`config.mk`:
```
export PLATFORM = ihp-sg13g2
export DESIGN_NAME = trace_capture
export DESIGN_NICKNAME = d
export VERILOG_FILES = /design/src/rtl/trace_capture.sv
export SDC_FILE = /design/constraint.sdc
export NUM_CORES = 1
export LEC_CHECK = 0
export BUFFER_PORTS_ARGS = -buffer_cell sg13g2_buf_2
export CORE_ASPECT_RATIO = 1.5
export CORE_MARGIN = 18
export CORE_UTILIZATION = 66
export DETAILED_ROUTE_END_ITERATION = 8
export GPL_TIMING_DRIVEN = 0
export PLACE_DENSITY = 0.95
export SETUP_SLACK_MARGIN = 0.3
export SYNTH_ARGS = -nofsm -noshare
export SYNTH_HDL_FRONTEND = slang
export SYNTH_SLANG_ARGS = --single-unit
export TNS_END_PERCENT = 10
```
`constraint.sdc`:
```
create_clock -name clk_in -period 5.97 [get_ports clk_in]
set_input_delay 1.4925 -clock clk_in [delete_from_list [all_inputs] [get_ports clk_in]]
set_output_delay 1.4925 -clock clk_in [all_outputs]
set_load 0.02 [all_outputs]
```
`src/rtl/trace_capture.sv`:
```
// trace_capture: samples CPU observation signals into a circular FIFO
// and streams each stored entry out as three 32-bit beats.
module trace_capture #(
    parameter int DEPTH  = 16,
    parameter int ADDR_W = 4
) (
    input  logic              clk_in,
    input  logic              reset,
    input  logic              cap_en,
    input  logic [31:0]       pc,
    input  logic [31:0]       inst,
    input  logic [31:0]       alu_r,
    input  logic              dm_r,
    input  logic              dm_w,
    input  logic              arm,
    input  logic              stop,
    input  logic              trig_en,
    input  logic [31:0]       trig_pc,
    output logic              out_valid,
    input  logic              out_ready,
    output logic [31:0]       out_data,
    output logic [1:0]        out_beat,
    output logic              out_last,
    output logic [1:0]        out_flags,
    output logic [1:0]        state,
    output logic [ADDR_W:0]   count,
    output logic [15:0]       drop_cnt
);

    typedef enum logic [1:0] {
        ST_IDLE    = 2'd0,
        ST_ARMED   = 2'd1,
        ST_CAPTURE = 2'd2
    } state_t;

    localparam logic [ADDR_W:0]   CNT_FULL = (ADDR_W+1)'(DEPTH);
    localparam logic [ADDR_W:0]   CNT_ONE  = (ADDR_W+1)'(1);
    localparam logic [ADDR_W-1:0] PTR_ONE  = ADDR_W'(1);
    localparam logic [15:0]       DROP_MAX = 16'hFFFF;

    state_t cur_st;
    state_t nxt_st;

    // Entry layout: {dm_w, dm_r, alu_r, inst, pc}
    logic [97:0]       mem [DEPTH];
    logic [97:0]       head;
    logic [ADDR_W-1:0] wr_ptr;
    logic [ADDR_W-1:0] rd_ptr;
    logic [1:0]        beat;

    logic trig_hit;
    logic full;
    logic xfer;
    logic pop;
    logic push;
    logic drop;

    assign trig_hit  = !trig_en || (pc == trig_pc);
    assign full      = (count == CNT_FULL);
    assign out_valid = (count != '0);
    assign xfer      = out_valid && out_ready;
    assign pop       = xfer && (beat == 2'd2);
    assign head      = mem[rd_ptr];
    assign state     = cur_st;

    // State register
    always_ff @(posedge clk_in or negedge reset) begin
        if (!reset) begin
            cur_st <= ST_IDLE;
        end else begin
            cur_st <= nxt_st;
        end
    end

    // Next state: arm beats stop, stop beats a trigger hit
    always_comb begin
        nxt_st = cur_st;
        if (arm) begin
            nxt_st = ST_ARMED;
        end else if (stop) begin
            nxt_st = ST_IDLE;
        end else begin
            unique case (cur_st)
                ST_IDLE:    nxt_st = ST_IDLE;
                ST_ARMED:   if (cap_en && trig_hit) nxt_st = ST_CAPTURE;
                ST_CAPTURE: nxt_st = ST_CAPTURE;
                default:    nxt_st = ST_IDLE;
            endcase
        end
    end

    // Decide whether this cycle's sample is stored, dropped or ignored;
    // a full FIFO still accepts when the head is popping this cycle
    always_comb begin
        push = 1'b0;
        drop = 1'b0;
        if (cap_en && !arm) begin
            unique case (cur_st)
                ST_ARMED: begin
                    push = trig_hit && !stop;
                end
                ST_CAPTURE: begin
                    if (!full || pop) begin
                        push = 1'b1;
                    end else begin
                        drop = 1'b1;
                    end
                end
                default: begin
                    push = 1'b0;
                end
            endcase
        end
    end

    // Sample storage; contents need no reset since reads are gated by count
    always_ff @(posedge clk_in) begin
        if (push) begin
            mem[wr_ptr] <= {dm_w, dm_r, alu_r, inst, pc};
        end
    end

    // Read/write pointers wrap naturally at ADDR_W bits
    always_ff @(posedge clk_in or negedge reset) begin
        if (!reset) begin
            wr_ptr <= '0;
            rd_ptr <= '0;
        end else if (arm) begin
            wr_ptr <= '0;
            rd_ptr <= '0;
        end else begin
            if (push) wr_ptr <= wr_ptr + PTR_ONE;
            if (pop)  rd_ptr <= rd_ptr + PTR_ONE;
        end
    end

    // Occupancy; simultaneous push and pop leaves it unchanged
    always_ff @(posedge clk_in or negedge reset) begin
        if (!reset) begin
            count <= '0;
        end else if (arm) begin
            count <= '0;
        end else begin
            unique case ({push, pop})
                2'b10:   count <= count + CNT_ONE;
                2'b01:   count <= count - CNT_ONE;
                default: count <= count;
            endcase
        end
    end

    // Beat index within the head entry
    always_ff @(posedge clk_in or negedge reset) begin
        if (!reset) begin
            beat <= 2'd0;
        end else if (arm) begin
            beat <= 2'd0;
        end else if (xfer) begin
            beat <= (beat == 2'd2) ? 2'd0 : beat + 2'd1;
        end
    end

    // Saturating count of samples rejected by a full FIFO
    always_ff @(posedge clk_in or negedge reset) begin
        if (!reset) begin
            drop_cnt <= '0;
        end else if (arm) begin
            drop_cnt <= '0;
        end else if (drop && (drop_cnt != DROP_MAX)) begin
            drop_cnt <= drop_cnt + 16'd1;
        end
    end

    // Beat mux; everything reads as zero while nothing is presented
    always_comb begin
        out_data  = '0;
        out_beat  = '0;
        out_last  = 1'b0;
        out_flags = '0;
        if (out_valid) begin
            out_beat  = beat;
            out_last  = (beat == 2'd2);
            out_flags = head[97:96];
            unique case (beat)
                2'd0:    out_data = head[31:0];
                2'd1:    out_data = head[63:32];
                2'd2:    out_data = head[95:64];
                default: out_data = '0;
            endcase
        end
    end

endmodule

```
# After elaboration in Yosys (flattened, before gate mapping)
# Memory sizes are Yosys's and may differ from the RTL's.
# Cells that the tools add are included.
[word_totals]
reg_bits = 33
out_inout_bits = 61
memories = 1
inputBits = 137
word_cells = 70
ramBits = 1568
[op_classes]
reduce_logical = 19
mux = 28
n_addsub = 6
n_eq_ne = 10
[memory_table]
columns = ["name", "depth", "width", "read_ports", "rd_ports_with_merged_regs", "wr", "line", "text"]
rows = [
  ["mem", 16, 98, 1, 0, 1, "45", "logic [97:0] mem [DEPTH];"],
]
[ops]
columns = ["operator", "n"]
rows = [
  ["32-bit one-hot mux with 3 select lines", 1],
  ["32-bit equality test", 1],
  ["16-bit two-way mux", 2],
  ["32-bit two-way mux", 1],
  ["16-bit by 1-bit adder with 16-bit output, second input constant", 1],
  ["2-bit two-way mux", 8],
  ["4-bit two-way mux", 4],
  ["16-bit != test, second input constant", 1],
  ["5-bit one-hot mux with 2 select lines", 1],
  ["4-bit by 1-bit adder with 4-bit output, second input constant", 2],
  ["1-bit two-way mux", 8],
  ["2-bit nonzero test", 4],
  ["2-bit by 1-bit equality test with 1-bit output, second input constant", 3],
  ["2-bit equality test, second input constant", 3],
  ["1-bit logical AND", 6],
  ["5-bit by 1-bit adder with 5-bit output, second input constant", 1],
  ["5-bit equality test, second input constant", 1],
  ["5-bit two-way mux", 1],
  ["5-bit nonzero test", 1],
  ["5-bit by 1-bit subtractor with 5-bit output, second input constant", 1],
  ["1-bit logical NOT", 4],
  ["4-bit != test, second input constant", 1],
  ["2-bit one-hot mux with 2 select lines", 1],
  ["3-bit nonzero test", 1],
  ["4 further kinds", 5],
]

# Logic depth before layout (Yosys ltp)
# Gate-level depths: netlist of run 1.
[depth]
depth_word = 10
mapped_depth = 13
ltp_nobuf = 7

# Least setup slack after synthesis of run 1
# No wires, ideal clock.
[synth_timing]
path_type = "register to output"
startpoint = "register rd_ptr[0]"
endpoint = "output out_data[26]"
path_stages_with_launch = 9
arrival_time_ps = 1650
n_path_buf = 4
path_slack_ps = 2828
required_time_ps = 4478
cell_sequence = "dfrbpq_1 -> buf_2 -> buf_2 -> buf_2 -> buf_1 -> mux4_1 -> mux4_1 -> a22oi_1 -> nor2_1"
[synth_via]
elab_chain_cells = 3
[synth_rtl]
columns = ["element", "line", "text"]
rows = [
  ["from (decl)", "48", "logic [ADDR_W-1:0] rd_ptr;"],
  ["from (signal assigned)", "133", "if (pop) rd_ptr <= rd_ptr + PTR_ONE;"],
  ["memory 16 x 98 bit", "n/a", ""],
  ["32-bit one-hot mux with 3 select lines", "184", "unique case (beat)"],
  ["32-bit two-way mux", "180", "if (out_valid) begin"],
  ["to (decl)", "21", "output logic [31:0] out_data,"],
]
# Every way passes these cells.

# Worst setup path in the final report of run 1
[layout_timing]
startpoint = "register rd_ptr[1]"
endpoint = "output out_data[18]"
# Same word-level chain as after synthesis.

==> summary.md, run 1 <==
| Metric | Value |
|---|---|
| Status | `finished with violations` |
| Failing checks | `fanout limit` |
| Via/cell ratio | `7.88` |
| Initial antenna violation count | `3` |
| Height of the die | `595 µm` |
| Synthesized area per cell | `29.5 µm²` |
| Worst R2R End | `mem[4][84]$_DFFE_PP_` |
| Crit path kind | `flip-flop to output pin` |
| Synth-to-Final Area Change | `19.7%` |
| Multi-input gate area | `51100 µm²` |
| Leading cell type in the layout, fill and taps excluded | `mux2_1` |
| Tcrit/Tclk final | `0.961` |
| Total Die Area | `243000 µm²` |
| Largest net degree at the start of global routing | `17` |
| Initial core utilization | `0.664` |
| Power Dens Cells | `162 nW/µm²` |
| Layout Nets | `7104` |
| Reg clk slew, reported paths | `30 ps` |
| HP Start | `drop_cnt[15]$_DFFE_PN0P_` |
| Drt drc | `0` |
| Grt Metal3 use | `0.282` |
| Seq/Total Area, Yosys | `0.571` |
| Metal2 global-route usage | `0.503` |
| Ranking of synthesized cells by area | `dfrbpq_1, mux2_1, mux4_1, buf_8, buf_1` |
| CP endpoint kind | `output pin` |
| Port Buffers | `99` |
| Tap Count | `0` |
| Most frequent cells in the layout | `mux2_1, dfrbpq_1, tiehi` |
| Antenna cell count | `0` |
| Final hold slack | `307 ps` |
| Vias | `55000` |
| # rows | `147` |
| CTS max path bufs | `4` |
| Worst vdd ir | `6.75 mV` |
| Global Route Usage Sum | `0.216` |
| MaxCap Viol Count | `0` |
| Area leader, netlist | `dfrbpq_1` |
| # fillers | `5582` |
| Max-slew violations | `0` |
| Die X | `408 µm` |
| Unrepaired setup endpoints after global routing | `yes` |
| CTS buffer count | `250` |
| Synth Register Bits | `1601` |
| Register area | `78400 µm²` |
| HP Class | `flip-flop to flip-flop` |
| Drt wl/cell | `59.6 µm` |
| Minimum clock period | `5740 ps` |
| Ports | `198` |
| Clock Sink Count | `1601` |
| Synthesized area | `137000 µm²` |
| WHS Endpoint | `drop_cnt[15]$_DFFE_PN0P_` |
| Mapped Cells | `4649` |
| First-pass GRT wire length | `558000 µm` |
| Core area | `207000 µm²` |
| Worst EP arrival | `4240 ps` |
| Clock latency on the worst-skew pair | `460 ps` |
| Lkg Pwr | `4.27 µW` |
| R2R cell count | `13` |
| H-tree Lvls | `5` |
| Kind of start point of the critical path | `flip-flop` |
| DR pass1 iterations | `5` |
| Final Hold Viols | `0` |
| R2R setup slack | `2250 ps` |
| GRT Max-Usage Layer | `Metal2` |
| Vias in the first global route | `52800` |
| Cell variety after synth | `33` |
| Antenna Nets Post-Route | `0` |
| Peak Freq | `174 MHz` |
| DP HPWL | `278000 µm` |
| GRT Metal4 Usage | `0.106` |
| Routed WL | `415000 µm` |
| Fin util | `0.795` |
| Fraction of layout cells with a size suffix above 1 | `0.0983` |
| Reg-to-reg critical path startpoint | `state[0]$_DFFE_PN0P_` |
| Final Skew | `29.9 ps` |
| TritonCTS clock tree | `built` |
| Max-fanout violation count | `1` |
| Measured slew at the worst slew-check pin | `872 ps` |
| Ys Warns | `1` |
| Total gr overflow | `0` |
| # setup viols final | `0` |
| Slew HR | `0.652` |
| Clock Tree Root | `buf_16` |
| GPL Wtd Cong | `0.536` |
| Worst Path Max Fanout | `8` |
| Worst endpoint required time | `4480 ps` |
| Share of the synthesized area in the top cell type | `0.571` |
| Drt first-iter violations | `6299` |
| Cell count of the worst hold path | `2` |
power breakdown:
group,switching [µW],internal (µW)
clock network,3430,6330
logic,787,678
registers,244,15200
flip-flops by register name (all words and copies together) (netlist names):
register	flops
mem	1568
drop_cnt	16
count	5
rd_ptr	4
wr_ptr	4
beat	2
state	2
per-stage QoR:
| stage | cell area [µm²] | total power (µW) | setup TNS, ps | setup slack [ps] | std cells |
|---|---|---|---|---|---|
| floorplan | 149000 | 16300 | 0 | 2830 | 6216 |
| global placement | 150000 | 16700 | 0 | 1270 | 6315 |
| detailed placement | 152000 | 16800 | -3880 | -620 | 6715 |
| CTS | 164000 | 26400 | 0 | 227 | 6976 |
| global route | 164000 | 27000 | 0 | 147 | 6976 |
| finish | 164000 | 26700 | 0 | 235 | 6976 |
worst max-delay path: stages (launching register included):
cell and delay (ps):
dfrbpq_1 190, buf_1 110, buf_2 190, buf_4 170, buf_2 330, buf_2 270, buf_2 310, buf_2 210
buf_1 490, buf_2 320, buf_1 340, nand2_1 180, o21ai_1 110, a22oi_1 120, a21oi_1 250, buf_2 180
per-layer routing:
layer | wire length, µm | vias to the layer above | part of all wire
Metal3 | 151000 | 4916 | 0.36
Metal1 | - | 22100 | -
Metal4 | 76400 | 279 | 0.18
Metal5 | 2900 | - | 0.0070
Metal2 | 186000 | 27700 | 0.45
worst max path at each step:
stage              endpoint             startpoint  slack [ps]  depth (start not counted)
2_1_floorplan  out_data[26]  rd_ptr[0]$_DFFE_PN0P_        2830                          8
3_3_place_gp    out_data[2]  rd_ptr[2]$_DFFE_PN0P_        1270                         11
3_5_place_dp   out_data[21]  rd_ptr[2]$_DFFE_PN0P_        -620                         16
4_1_cts         out_data[7]  rd_ptr[0]$_DFFE_PN0P_         230                         13
5_1_grt        out_data[12]  rd_ptr[0]$_DFFE_PN0P_         150                         13
6_report       out_data[18]  rd_ptr[1]$_DFFE_PN0P_         230                         15
synthesized netlist by cell type (all sizes together):
library cell and instances:
o21ai 28, and3 3, mux2 1648, mux4 452, a21oi 38, tiehi 1, and2 7, nor3 8
nor4 20, nand4 10, xnor2 13, a22oi 37, nand3b 2, and4 4, a221oi 9, nor2b 25
inv 14, buf 548, xor2 41, nor2 81, nand2 31, or2 1, or3 2, a21o 2
nand3 10, nand2b 13, dfrbpq 1601
final cells by class:
| class | count | share of cell area |
|---|---|---|
| Sequential cell | 1601 | 0.477 |
| Multi-Input combinational cell | 2485 | 0.311 |
| Inverter | 14 | 0.000464 |
| Timing Repair Buffer | 499 | 0.0237 |
| Tie cell | 1568 | 0.0692 |
| Buffer | 548 | 0.0469 |
| Clock inverter | 1 | 0.0000331 |
| Clock buffer | 260 | 0.0718 |
kinds of logic after synthesis:
kind of cell    synth area share
simple gates              0.0145
mux                        0.343
other cells            0.0000529
buf+inv                   0.0566
flops                      0.571
xor+xnor                 0.00571
compound gates           0.00842
repair_timing:
action,4_1_cts,5_1_grt
pin swaps,0,1
hold buffers,0,0
setup endpoints to repair,34,26
setup buffers,0,0
gates resized for setup,30,11
Note: power is estimated with default switching activity, not from simulation.
==> run 2, diff against run 1 <==
Settings changed: CORE_UTILIZATION 66 to 61, PLACE_DENSITY 0.95 to 0.92.
Clock period 5.97 ns to 5.7 ns, I/O delays scaled along.
==> summary.md, run 2 (synthesis results as in run 1) <==
| Metric | Value |
|---|---|
| Status | `finished with violations` |
| Failing checks | `fanout limit` |
| Reg clk slew, reported paths | `30 ps` |
| Total power | `28000 µW` |
| Height of the die | `617 µm` |
| Synth-to-Final Area Change | `19.8%` |
| Most frequent CP cell | `buf_2` |
| Total Die Area | `261000 µm²` |
| CP endpoint kind | `output pin` |
| Minimum clock period | `5460 ps` |
| Via/cell ratio | `7.80` |
| Biggest regs | `mem x1568, drop_cnt x16, count x5` |
| Worst endpoint required time | `4280 ps` |
| Clock latency on the worst-skew pair | `470 ps` |
| Routed WL | `419000 µm` |
| MaxCap Viol Count | `0` |
| Total gr overflow | `0` |
| Vias | `54400` |
| Max reg flops | `1568` |
| Reg with most FFs | `mem` |
| TritonCTS clock tree | `built` |
| First-pass GRT wire length | `561000 µm` |
| Drt drc | `0` |
| CTS max path bufs | `4` |
| Layout Nets | `7104` |
| Clock Sink Count | `1601` |
| Peak Freq | `183 MHz` |
| Power Dens Cells | `170 nW/µm²` |
| # rows | `153` |
| Drt wl/cell | `60.1 µm` |
| Drt first-iter violations | `6756` |
| Core area | `224000 µm²` |
| Slowest CP cell | `buf_1` |
| Final Hold Viols | `0` |
| Dpl cells | `6714` |
| Area after DPL | `152000 µm²` |
| Metal4 Wirelength | `76000 µm` |
| CP Cell Sequence | `buf_1 > buf_2 > buf_2 > buf_2 > buf_1 > buf_2 > buf_1 > buf_2 > buf_2 > a21oi_1 > o21ai_1 > a22oi_1 > nor2_1 > buf_2` |
| GPL Wtd Cong | `0.497` |
| Metal3 Wirelength | `152000 µm` |
| Max-slew violations | `0` |
| Measured slew at the worst slew-check pin | `942 ps` |
| Global Route Usage Sum | `0.202` |
| Kind of start point of the critical path | `flip-flop` |
| Post-route cell area | `164000 µm²` |
| Crit path kind | `flip-flop to output pin` |
| Vias in the first global route | `52600` |
| H-tree Lvls | `5` |
| # setup viols final | `0` |
| Lkg Pwr | `5.22 µW` |
| Largest net degree at the start of global routing | `17` |
| Initial core utilization | `0.614` |
| Initial antenna violation count | `6` |
| Most frequent cells in the layout | `mux2_1, dfrbpq_1, tiehi` |
| Slowest stage delay, CP | `530 ps` |
| Final Non-Filler Cells | `6977` |
| DP HPWL | `279000 µm` |
| Tap Count | `0` |
| Worst EP arrival | `4040 ps` |
| Antenna Nets Post-Route | `0` |
| Port Buffers | `99` |
| Fraction of layout cells with a size suffix above 1 | `0.0996` |
| WL Metal2 | `189000 µm` |
| Post-CTS Setup Bufs | `0` |
| Final Skew | `35.4 ps` |
| Clock Tree Root | `buf_16` |
| Setup ws final | `236 ps` |
| CTS buffer count | `250` |
| Max-fanout violation count | `1` |
| Leading cell type in the layout, fill and taps excluded | `mux2_1` |
| DR pass1 iterations | `6` |
| Ports | `198` |
| Die X | `423 µm` |
| Worst slack, placed | `-764 ps` |
| Tcrit/Tclk final | `0.959` |
| Worst Path Max Fanout | `8` |
| Worst vdd ir | `4.07 mV` |
| Unrepaired setup endpoints after global routing | `yes` |
| Fin Setup TNS | `0 ps` |
| Slew HR | `0.624` |
| HP Class | `flip-flop to flip-flop` |
==> run 2: cell types whose count changed in the layout (fill, tap and decap cells not counted) <==
cell | previous run | this run
a21oi_1 | 38 | 37
a21oi_2 | 0 | 1
antennanp | 0 | 1
buf_1 | 633 | 625
buf_2 | 213 | 218
buf_4 | 33 | 36
==> run 2: metrics by stage <==
stage / hold slack [ps] / util
floorplan: 298 / -
global placement: 289 / 0.668
detailed placement: 293 / 0.681
CTS: 317 / 0.734
global route: 320 / 0.735
finish: 313 / 0.735
==> run 2: routing by layer <==
layer | part of all wire | GRT usage | up-vias
Metal1 | - | - | 22100
Metal2 | 0.45 | 0.476 | 27200
Metal3 | 0.36 | 0.263 | 4836
Metal4 | 0.18 | 0.0958 | 259
Metal5 | 0.0064 | 0.00224 | -
==> run 2: area by class of cell <==
cell class	count	area, µm²
tie	1568	11400
antenna	1	5.44
fill	7460	59400
multi-input combinational	2485	51100
timing repair buffer	499	3930
sequential	1601	78400
clock buffer	260	11800
buffer	548	7700
inverter	14	76.2
clock inverter	1	5.44
==> run 2: what timing repair did <==
item                       in CTS  in global routing
setup endpoints to repair      34                 30
hold buffers                    0                  0
pin swaps                       0                  2
gates resized for setup        41                 12
==> run 2: worst paths after layout <==
path,slack [ps],depth (start not counted),start,to
hold reg to reg,310,1,mem[3][75]$_DFFE_PP_,mem[3][75]$_DFFE_PP_
min in group asynchronous,1400,2,reset,wr_ptr[0]$_DFFE_PN0P_
setup / recovery,240,14,rd_ptr[1]$_DFFE_PN0P_,out_data[3]
setup reg to reg,2220,16,count[2]$_DFFE_PN0P_,mem[2][80]$_DFFE_PP_
hold / removal,310,1,mem[3][75]$_DFFE_PP_,mem[3][75]$_DFFE_PP_
max in group asynchronous,3730,3,reset,count[1]$_DFFE_PN0P_
==> run 2: critical path, delay by kind of cell, from the launching register on <==
family	cells	cell delay, ps
buffers and inverters	10	2710
AOI/OAI and AO/OA	3	450
and+or+nand+nor	1	220
DFF	1	190
==> run 2: report_power, final <==
group | switching, µW | total [µW] | internal, µW
Combinational | 813 | 1520 | 710
Clock | 3640 | 10300 | 6640
Sequential | 264 | 16200 | 15900
